File: config.mk
export PLATFORM = ihp-sg13g2
export DESIGN_NAME = hex_display_scan_flat
export DESIGN_NICKNAME = d
export VERILOG_FILES = /design/src/rtl/hex_display_scan_if.sv /design/src/rtl/hex_display_scan.sv /design/src/flat_wrapper.sv
export SDC_FILE = /design/constraint.sdc
export NUM_CORES = 1
export LEC_CHECK = 0
export BUFFER_PORTS_ARGS = -buffer_cell sg13g2_buf_2
export CAP_MARGIN = 30
export CORE_MARGIN = 24
export CORE_UTILIZATION = 50
export CTS_CLUSTER_SIZE = 5
export DETAILED_ROUTE_END_ITERATION = 16
export GPL_TIMING_DRIVEN = 0
export PLACE_DENSITY_LB_ADDON = 0.3
export SYNTH_ARGS = -nofsm -noshare
export SYNTH_HDL_FRONTEND = slang
export SYNTH_SLANG_ARGS = --single-unit
File: constraint.sdc
create_clock -name clk -period 3.6 [get_ports clk]
set_clock_uncertainty 0.05 [all_clocks]
set_input_delay 0.54 -clock clk [delete_from_list [all_inputs] [get_ports clk]]
set_output_delay 0.54 -clock clk [all_outputs]
set_load 0.02 [all_outputs]
File: src/rtl/hex_display_scan_if.sv
// Bundle between the datapath and the display scanner: load strobe and packed
// value inward, per-slot nibble, digit select and status outward.
interface hex_display_scan_if #(
  parameter int NUM_DIGITS = 4
);
  logic                    load;
  logic [4*NUM_DIGITS-1:0] value_in;
  logic                    lzb;
  logic [3:0]              hex_digit;
  logic [NUM_DIGITS-1:0]   digit_sel;
  logic                    blank;
  logic                    pending;
  logic                    frame_upd;

  modport master (
    output load, value_in, lzb,
    input  hex_digit, digit_sel, blank, pending, frame_upd
  );

  modport slave (
    input  load, value_in, lzb,
    output hex_digit, digit_sel, blank, pending, frame_upd
  );
endinterface

File: src/rtl/hex_display_scan.sv
// Time-multiplexed scanner for a common-anode 7-segment display. New values
// wait in a shadow register and only reach the display at a frame boundary.
module hex_display_scan #(
  parameter int NUM_DIGITS = 4,
  parameter int DIV        = 50000
) (
  input logic clk,
  input logic rst,
  hex_display_scan_if.slave bus
);
  localparam int CW = (DIV > 1) ? $clog2(DIV) : 1;
  localparam int IW = $clog2(NUM_DIGITS);
  localparam logic [CW-1:0] CNT_LAST = CW'(DIV - 1);
  localparam logic [IW-1:0] IDX_LAST = IW'(NUM_DIGITS - 1);

  logic [CW-1:0]           cnt;
  logic [IW-1:0]           idx;
  logic [4*NUM_DIGITS-1:0] shadow;
  logic [4*NUM_DIGITS-1:0] disp;
  logic                    pending_q;
  logic                    frame_upd_q;
  logic                    tick;
  logic                    boundary;
  logic [NUM_DIGITS-1:0]   zero_from;
  logic [3:0]              nib;
  logic                    lead_zero;
  logic                    blank_c;

  assign tick     = (cnt == CNT_LAST);
  assign boundary = tick && (idx == IDX_LAST);

  // A load landing on the boundary edge is written after the commit so the
  // commit sees the old shadow while the new value stays pending.
  always_ff @(posedge clk) begin
    if (rst) begin
      cnt         <= '0;
      idx         <= '0;
      shadow      <= '0;
      disp        <= '0;
      pending_q   <= 1'b0;
      frame_upd_q <= 1'b0;
    end else begin
      cnt <= tick ? '0 : cnt + 1'b1;
      if (tick) begin
        idx <= boundary ? '0 : idx + 1'b1;
      end
      frame_upd_q <= 1'b0;
      if (boundary && pending_q) begin
        disp        <= shadow;
        pending_q   <= 1'b0;
        frame_upd_q <= 1'b1;
      end
      if (bus.load) begin
        shadow    <= bus.value_in;
        pending_q <= 1'b1;
      end
    end
  end

  // zero_from[k] is set when every nibble from digit k up to the top is zero.
  for (genvar k = 0; k < NUM_DIGITS; k++) begin : g_zero
    assign zero_from[k] = ~|disp[4*NUM_DIGITS-1 : 4*k];
  end

  always_comb begin
    nib       = 4'h0;
    lead_zero = 1'b0;
    for (int k = 0; k < NUM_DIGITS; k++) begin
      if (idx == IW'(k)) begin
        nib       = disp[4*k +: 4];
        lead_zero = zero_from[k];
      end
    end
  end

  assign blank_c = bus.lzb && (idx != '0) && lead_zero;

  assign bus.blank     = blank_c;
  assign bus.hex_digit = blank_c ? 4'h0 : nib;
  assign bus.digit_sel = blank_c ? '1 : ~(NUM_DIGITS'(1) << idx);
  assign bus.pending   = pending_q;
  assign bus.frame_upd = frame_upd_q;
endmodule
File: src/flat_wrapper.sv
// flat-port wrapper written by rule: the top's interface ports become plain ports
module hex_display_scan_flat 
#(
  parameter int NUM_DIGITS = 4,
  parameter int DIV        = 50000
)
  (clk, rst, bus_load, bus_value_in, bus_lzb, bus_hex_digit, bus_digit_sel, bus_blank, bus_pending, bus_frame_upd);
  hex_display_scan_if #(.NUM_DIGITS(NUM_DIGITS)) bus_i ();
  input logic clk;
  input logic rst;
  input wire logic [$bits(bus_i.load)-1:0] bus_load;
  input wire logic [$bits(bus_i.value_in)-1:0] bus_value_in;
  input wire logic [$bits(bus_i.lzb)-1:0] bus_lzb;
  output wire logic [$bits(bus_i.hex_digit)-1:0] bus_hex_digit;
  output wire logic [$bits(bus_i.digit_sel)-1:0] bus_digit_sel;
  output wire logic [$bits(bus_i.blank)-1:0] bus_blank;
  output wire logic [$bits(bus_i.pending)-1:0] bus_pending;
  output wire logic [$bits(bus_i.frame_upd)-1:0] bus_frame_upd;
  assign bus_i.load = bus_load;
  assign bus_i.value_in = bus_value_in;
  assign bus_i.lzb = bus_lzb;
  assign bus_hex_digit = bus_i.hex_digit;
  assign bus_digit_sel = bus_i.digit_sel;
  assign bus_blank = bus_i.blank;
  assign bus_pending = bus_i.pending;
  assign bus_frame_upd = bus_i.frame_upd;
  hex_display_scan #(.NUM_DIGITS(NUM_DIGITS), .DIV(DIV)) u_core (.clk(clk), .rst(rst), .bus(bus_i));
endmodule
==> results.yml, run 1 <==
layout:
  area_growth_pct: 18.8
  postLayoutCoreUtil_pct: 61.5
  n_antenna_cell: 0
  layout_common_cells: "dfrbpq_1 (52), tiehi (52), nor2b_1 (34), buf_1 (31), buf_2 (29)"
  nets: 387
  layout-drive-gt1-share_pct: 13.3
  fin_area_um2: 5660
global_routing:
  grt_pass1_wl_um: 12700
  antenna_found_initial: 0
  grt_max_degree: 9
  grt_pass1_vias: 2151
  overflow: 0
  grt_usage_pct: 5.25
setup_path:
  critPathMaxFanout: 8
  critPathSlowestCell: "nor4_2"
  end_kind: "flip-flop"
  cpPeakStageDelay_ps: 450
  crit_family: "simple AND/OR/NAND/NOR gates"
  critPathKind: "flip-flop to flip-flop"
  crit_chain: "nand4_1, or4_1, buf_4, nor4_2, buf_8, buf_1, mux2_1"
  cp.arrival_ps: 2080
  path_buf_inv: 3
  worstSetupStartpointType: "flip-flop"
  crit_required_ps: 3670
route:
  route.antenna.remaining_nets: 0
  wirelength_um: 7680
  via_per_inst: 5.20
  vias: 1918
  avgRoutedWirePerCell_um: 20.8
  drt_first_pass_iters: 4
  first_iter_violations: 145
  remaining_drc_errors: 0
placement:
  port_buffers: 29
  place_congestion: 0.513
  pre_cts_slack_ps: 1570
  post-dp-hpwl_um: 6120
  postPlaceCellArea_um2: 5510
synth:
  synth.distinct_cells: 28
  synthFlopType: "dfrbpq_1"
  syn_area_um2: 4770
  yosys-top-cells-area: "dfrbpq_1 (53%), nor2b_1 (6.5%), mux2_1 (3.8%)"
  synth-seq-cells: 52
  synth_top_area_share_pct: 53.4
  synth.largest_area_cell: "dfrbpq_1"
  syn_inst: 261
  syn_area_per_cell_um2: 18.3
  yosys_warnings: 1
  seq_area_frac_synth_pct: 53.4
power:
  powerDensity_nw_per_um2: 188
  leakagePower_uw: 0.242
  irDropWorstVdd_uv: 3360
run:
  maxCapViolCount: 0
clock_tree:
  cts-root-buf: "buf_4"
  ctsResizeCount: 0
  clkTransAtPathRegs_ps: 50
  cts_setup_buffers: 0
  cts_sinks: 52
  cts_tree: "built"
  hold_buffers: 0
  clk_latency_ps: 230
  numCtsBuffers: 9
  clockBufferDepth: 2
  htreeDepth: 3
sta:
  finalSetupViolCount: 0
  final.min_clock_period_ps: 2020
  drv_fanout: 0
  drv_slew: 0
  holdWs_ps: 259
  final.period_utilization_pct: 56.0
  max_slew_margin_pct: 78.6
  rsz0062_at_grt: "false"
  hold_violations: 0
  max_freq_ghz: 0.496
  tns_ps: 0
  worst_slew_pin_slew_ps: 538
  fin_ws_ps: 1580
status:
  run_status: "finished, final reports clean"
floorplan:
  rows: 25
  tap-cell-count: 0
  ios: 31
  dieWidth_um: 146
  coreArea_um2: 9210
  die_height_um: 146
  dieArea_um2: 21200
  initial_utilization_pct: 51.8
hold_path:
  hold_path.class: "flip-flop to flip-flop"
area by class of cell:
class                      instances  area [um2]
buffer                            18         154
clock buffer                       9         131
clock inverter                     4        21.8
fill                             499        3540
inverter                           5        27.2
multi-input combinational        185        2030
sequential                        52        2550
tie                               52         377
timing repair buffer              44         372
worst min-delay path: cells and delay by family, from the launching register on:
family	cells	cell delay [ps]
flops	1	190
compound gates	1	50
simple gates	1	40
routing by layer:
| layer | track usage, % | wire (um) |
|---|---|---|
| Metal4 | 0 | 79 |
| Metal3 | 8.60 | 3590 |
| Metal2 | 12.9 | 4010 |
| Metal5 | 0 | 0 |
registers in the layout, indices dropped and copies added, names as in the netlist:
register              count
u_core.idx                2
u_core.bus.pending        1
u_core.shadow            16
u_core.cnt               16
u_core.bus.frame_upd      1
u_core.disp              16
Yosys cell counts, types with 5 or more instances:
master	instances
a21oi_1	18
buf_1	16
dfrbpq_1	52
inv_1	5
mux2_1	10
mux2_2	7
nand2_1	22
nand2b_1	19
nand3_1	5
nand4_1	5
nor2_1	19
nor2b_1	34
nor4_1	11
xnor2_1	11
path summary, 6_finish.rpt:
path	start	depth (start not counted)	slack (ps)	end
max	u_core.cnt[0]	7	1580	u_core.disp[12]
min	u_core.shadow[15]	2	260	u_core.shadow[15]
max reg2reg	u_core.cnt[0]	7	1580	u_core.disp[12]
min reg2reg	u_core.shadow[15]	2	260	u_core.shadow[15]
cell families (layout without fill, tap and decap cells):
| logic type | count (synthesis) | after routing | share of synthesized area (%) |
|---|---|---|---|
| AO/OA/AOI/OAI | 22 | 22 | 4.18 |
| XOR/XNOR | 15 | 15 | 4.56 |
| buffers and inverters | 23 | 80 | 3.80 |
| flip-flops | 52 | 52 | 53.4 |
| multiplexers | 21 | 21 | 9.93 |
| other | 1 | 52 | 0.152 |
| AND/OR/NAND/NOR | 127 | 127 | 24.0 |
through the flow:
stage	total power, uW	std cells
after CTS	1070	369
after detailed placement	854	356
final	1060	369
after global placement	850	341
after floorplan	836	312
after global routing	1100	369
where the power goes:
group	switching, uW	internal (uW)	total (uW)
clock network	123	95.6	219
logic	25.6	19.9	45.5
registers	5.52	792	798
total	154	908	1060
Note: power is estimated with default switching activity, not from simulation.
==> run 2: changes to the inputs <==
Clock period 3.6 ns to 1.97 ns, I/O delays scaled along.
==> run 2 against run 1 <==
Compared with the run above: sequential share of layout area decreased by 0.057 points; non-clock buffer count increased by 1; routed wire length increased by 0.26%; critical path depth unchanged; hold slack got worse by 72 ps; via count increased by 0.42%; global-route usage about the same; first-iteration DRC count decreased by 14%; register-to-register slack got worse by 1300 ps; die area unchanged; critical path type unchanged; critical endpoint unchanged.
==> results.yml, run 2 (synthesis results as in run 1) <==
setup_path:
  critPathKind: "flip-flop to flip-flop"
  crit_chain: "nand4_1, or4_1, buf_4, nor4_2, buf_8, buf_1, mux2_1"
  end_kind: "flip-flop"
  crit_family: "simple AND/OR/NAND/NOR gates"
  worstSetupStartpointType: "flip-flop"
  path_buf_inv: 3
  cpPeakStageDelay_ps: 250
  critPathMaxFanout: 8
  cp.arrival_ps: 1760
  critPathSlowestCell: "dfrbpq_1"
  crit_required_ps: 2040
layout:
  nets: 388
  area_growth_pct: 18.9
  layout_common_cells: "dfrbpq_1 (52), tiehi (52), nor2b_1 (34), buf_1 (32), buf_2 (29)"
  top_regs: "u_core.cnt: 16 flops, u_core.disp: 16 flops, u_core.shadow: 16 flops"
  layout-drive-gt1-share_pct: 13.2
  n_antenna_cell: 0
  postLayoutCoreUtil_pct: 61.6
route:
  route.antenna.remaining_nets: 0
  via_per_inst: 5.21
  vias: 1926
  drt_first_pass_iters: 4
  remaining_drc_errors: 0
  wirelength_um: 7700
  first_iter_violations: 125
  avgRoutedWirePerCell_um: 20.8
floorplan:
  initial_utilization_pct: 51.8
  dieWidth_um: 146
  tap-cell-count: 0
  ios: 31
  rows: 25
  dieArea_um2: 21200
  coreArea_um2: 9210
  die_height_um: 146
power:
  leakagePower_uw: 0.242
  irDropWorstVdd_uv: 6130
  powerDensity_nw_per_um2: 342
  totalPowerFinal_uw: 1940
placement:
  post-dp-hpwl_um: 6120
  place_congestion: 0.513
  port_buffers: 29
status:
  run_status: "finished, final reports clean"
sta:
  drv_slew: 0
  worst_slew_pin_slew_ps: 272
  hold_violations: 0
  final.min_clock_period_ps: 1690
  finalSetupViolCount: 0
  rsz0062_at_grt: "false"
  final.period_utilization_pct: 85.9
  max_slew_margin_pct: 89.2
  max_freq_ghz: 0.591
  drv_fanout: 0
clock_tree:
  clkTransAtPathRegs_ps: 50
  htreeDepth: 3
  cts_tree: "built"
  clockBufferDepth: 2
  cts_sinks: 52
  numCtsBuffers: 9
  hold_buffers: 0
  cts-root-buf: "buf_4"
  clk_latency_ps: 230
global_routing:
  busiest_layer: "Metal2"
  overflow: 0
  use_metal3_pct: 8.60
  grt_usage_pct: 5.27
  use_metal4_pct: 0
  antenna_found_initial: 0
  grt_pass1_vias: 2154
  grt_max_degree: 9
  use_metal2_pct: 12.9
  grt_pass1_wl_um: 12800
run:
  maxCapViolCount: 0
hold_path:
  hold_path.class: "primary input to flip-flop"
-- run 2: repair_timing --
| item | CTS | global route |
|---|---|---|
| resized for setup | 0 | 0 |
| endpoints found under the setup margin | 8 | 0 |
| setup buffers | 1 | 0 |
-- run 2: final timing paths --
path	start	endpoint	slack [ps]	depth (start not counted)
min	bus_value_in[9]	u_core.shadow[9]	190	3
min reg2reg	u_core.shadow[15]	u_core.shadow[15]	260	2
max	u_core.cnt[0]	u_core.disp[12]	280	7
max reg2reg	u_core.cnt[0]	u_core.disp[12]	280	7
-- run 2: through the flow --
stage	instances	area (um2)	hold slack, ps	TNS, ps	setup WS (ps)
after global routing	370	5670	164	0	130
final	370	5670	187	0	278
after CTS	370	5670	176	0	267
after detailed placement	356	5510	245	-415	-57.3
after floorplan	312	5140	231	0	449
after global placement	341	5400	241	0	204
-- run 2: metal layers --
layer,share of wire (%),up-vias,wire length [um]
Metal5,0,-,0
Metal4,1.1,0,82
Metal3,47,24,3600
Metal2,52,816,4010
Metal1,-,1086,-
-- run 2: worst register-to-register path, stage delays in order (launching register included) --
cell,delay (ps)
dfrbpq_1,250
nand4_1,230
or4_1,230
buf_4,100
nor4_2,200
buf_8,130
buf_1,200
mux2_1,210
-- run 2: report_power, final --
| part | total, uW | internal, uW | switching [uW] |
|---|---|---|---|
| sequential | 1460 | 1450 | 10.1 |
| clock | 398 | 175 | 224 |
| combinational | 82.9 | 36.3 | 46.6 |
-- run 2: layout make-up --
| type | instances | area, um2 |
|---|---|---|
| fill | 501 | 3540 |
| sequential | 52 | 2550 |
| multi-input combinational | 185 | 2030 |
| timing repair buffer | 45 | 379 |
| tie | 52 | 377 |
| buffer | 18 | 154 |
| clock buffer | 9 | 131 |
| inverter | 5 | 27.2 |
| clock inverter | 4 | 21.8 |
==> run 3: changes to the inputs <==
Settings changed: CELL_PAD_IN_SITES_DETAIL_PLACEMENT set to 0, CELL_PAD_IN_SITES_GLOBAL_PLACEMENT set to 1, CORE_ASPECT_RATIO set to 0.7, CORE_UTILIZATION 50 to 47.
==> run 3 against run 2 <==
Compared with the run above: via count up 0.78%; critical path depth unchanged; combinational power about the same; clock-buffer cell count unchanged; largest power group unchanged; critical path type unchanged.
==> results.yml, run 3 (synthesis results as in run 1) <==
global_routing:
  use_metal3_pct: 9.96
  antenna_found_initial: 0
  use_metal2_pct: 10.0
  grt_max_degree: 9
  overflow: 0
  grt_usage_pct: 5.01
  grt_pass1_wl_um: 12600
  grt_pass1_vias: 2175
  use_metal4_pct: 0
  busiest_layer: "Metal2"
power:
  powerDensity_nw_per_um2: 342
  irDropWorstVdd_uv: 3030
  leakagePower_uw: 0.263
  totalPowerFinal_uw: 1940
floorplan:
  tap-cell-count: 0
  dieWidth_um: 168
  rows: 21
  coreArea_um2: 9530
  die_height_um: 132
  dieArea_um2: 22300
  ios: 31
  initial_utilization_pct: 50.1
layout:
  fin_cells: 370
  n_antenna_cell: 0
  layout_common_cells: "dfrbpq_1 (52), tiehi (52), nor2b_1 (34), buf_1 (32), buf_2 (29)"
  nets: 388
  layout-drive-gt1-share_pct: 13.2
  fin_area_um2: 5670
  top_regs: "u_core.cnt: 16 flops, u_core.disp: 16 flops, u_core.shadow: 16 flops"
  multi_input_area_um2: 2030
  fillers: 512
  area_growth_pct: 18.9
  seq_area_um2: 2550
route:
  first_iter_violations: 51
  remaining_drc_errors: 0
  avgRoutedWirePerCell_um: 21.3
  wirelength_um: 7890
  drt_first_pass_iters: 4
  via_per_inst: 5.25
  route.antenna.remaining_nets: 0
  vias: 1941
clock_tree:
  hold_buffers: 0
  cts_tree: "built"
  numCtsBuffers: 9
  clockBufferDepth: 2
  cts_sinks: 52
  cts-root-buf: "buf_4"
  clkTransAtPathRegs_ps: 50
  htreeDepth: 3
  clk_latency_ps: 240
setup_path:
  end_kind: "flip-flop"
  worstSetupStartpointType: "flip-flop"
  critPathKind: "flip-flop to flip-flop"
  cp.arrival_ps: 1710
  critPathMaxFanout: 8
  crit_chain: "nand4_1, or4_1, buf_4, nor4_2, buf_8, buf_1, mux2_1"
  cpPeakStageDelay_ps: 250
  critPathSlowestCell: "dfrbpq_1"
  crit_required_ps: 2040
sta:
  hold_violations: 0
  finalSetupViolCount: 0
  final.period_utilization_pct: 83.2
  drv_fanout: 0
  max_freq_ghz: 0.610
  worst_slew_pin_slew_ps: 280
  final.min_clock_period_ps: 1640
  max_slew_margin_pct: 88.8
  rsz0062_at_grt: "false"
  drv_slew: 0
placement:
  postPlaceCellArea_um2: 5510
  place_inst: 356
  port_buffers: 29
  post-dp-hpwl_um: 6330
  place_congestion: 0.501
hold_path:
  hold_path.class: "primary input to flip-flop"
run:
  maxCapViolCount: 0
status:
  run_status: "finished, final reports clean"
[run 3: cell counts in the layout (fill, tap and decap cells not counted)]
No cell type changed its count.
[run 3: worst max-delay path: cells and delay by family, from the launching register on]
family / cells / cell delay (ps)
AND/OR/NAND/NOR: 3 / 600
multiplexers: 1 / 210
flip-flops: 1 / 250
buffers and inverters: 3 / 420
[run 3: layout make-up]
class | instances | share of cell area, %
sequential | 52 | 44.9
clock buffer | 9 | 2.30
inverter | 5 | 0.480
buffer | 18 | 2.72
timing repair buffer | 45 | 6.69
multi-input combinational | 185 | 35.9
clock inverter | 4 | 0.384
tie | 52 | 6.65
[run 3: power breakdown]
part	switching, uW	internal [uW]	total [uW]
Clock	226	175	400
Sequential	9.96	1450	1460
Combinational	46.2	36.3	82.6
[run 3: what timing repair did]
action | CTS | global route
gates resized for setup | 0 | 0
setup buffers | 1 | 0
endpoints found under the setup margin | 8 | 0
[run 3: path summary, 6_finish.rpt]
| path | cells past startpoint | start | to | slack, ps |
|---|---|---|---|---|
| worst max-delay path | 7 | u_core.cnt[0] | u_core.disp[10] | 330 |
| worst min-delay path | 3 | bus_value_in[11] | u_core.shadow[11] | 180 |
| worst max register to register | 7 | u_core.cnt[0] | u_core.disp[10] | 330 |
| worst min register to register | 2 | u_core.shadow[13] | u_core.shadow[13] | 260 |
[run 3: stage by stage]
stage | worst slack, ps | setup TNS, ps | hold WS (ps) | utilization [%]
2_1_floorplan | 449 | 0 | 231 | -
3_3_place_gp | 216 | 0 | 241 | 56.7
3_5_place_dp | -13.9 | -100 | 247 | 57.9
4_1_cts | 308 | 0 | 171 | 59.5
5_1_grt | 197 | 0 | 155 | 59.5
6_report | 331 | 0 | 179 | 59.5
[run 3: routing by layer]
| layer | routed length, um | share of wire [%] |
|---|---|---|
| Metal5 | 0 | 0 |
| Metal4 | 32 | 0.41 |
| Metal3 | 4280 | 54 |
| Metal2 | 3570 | 45 |
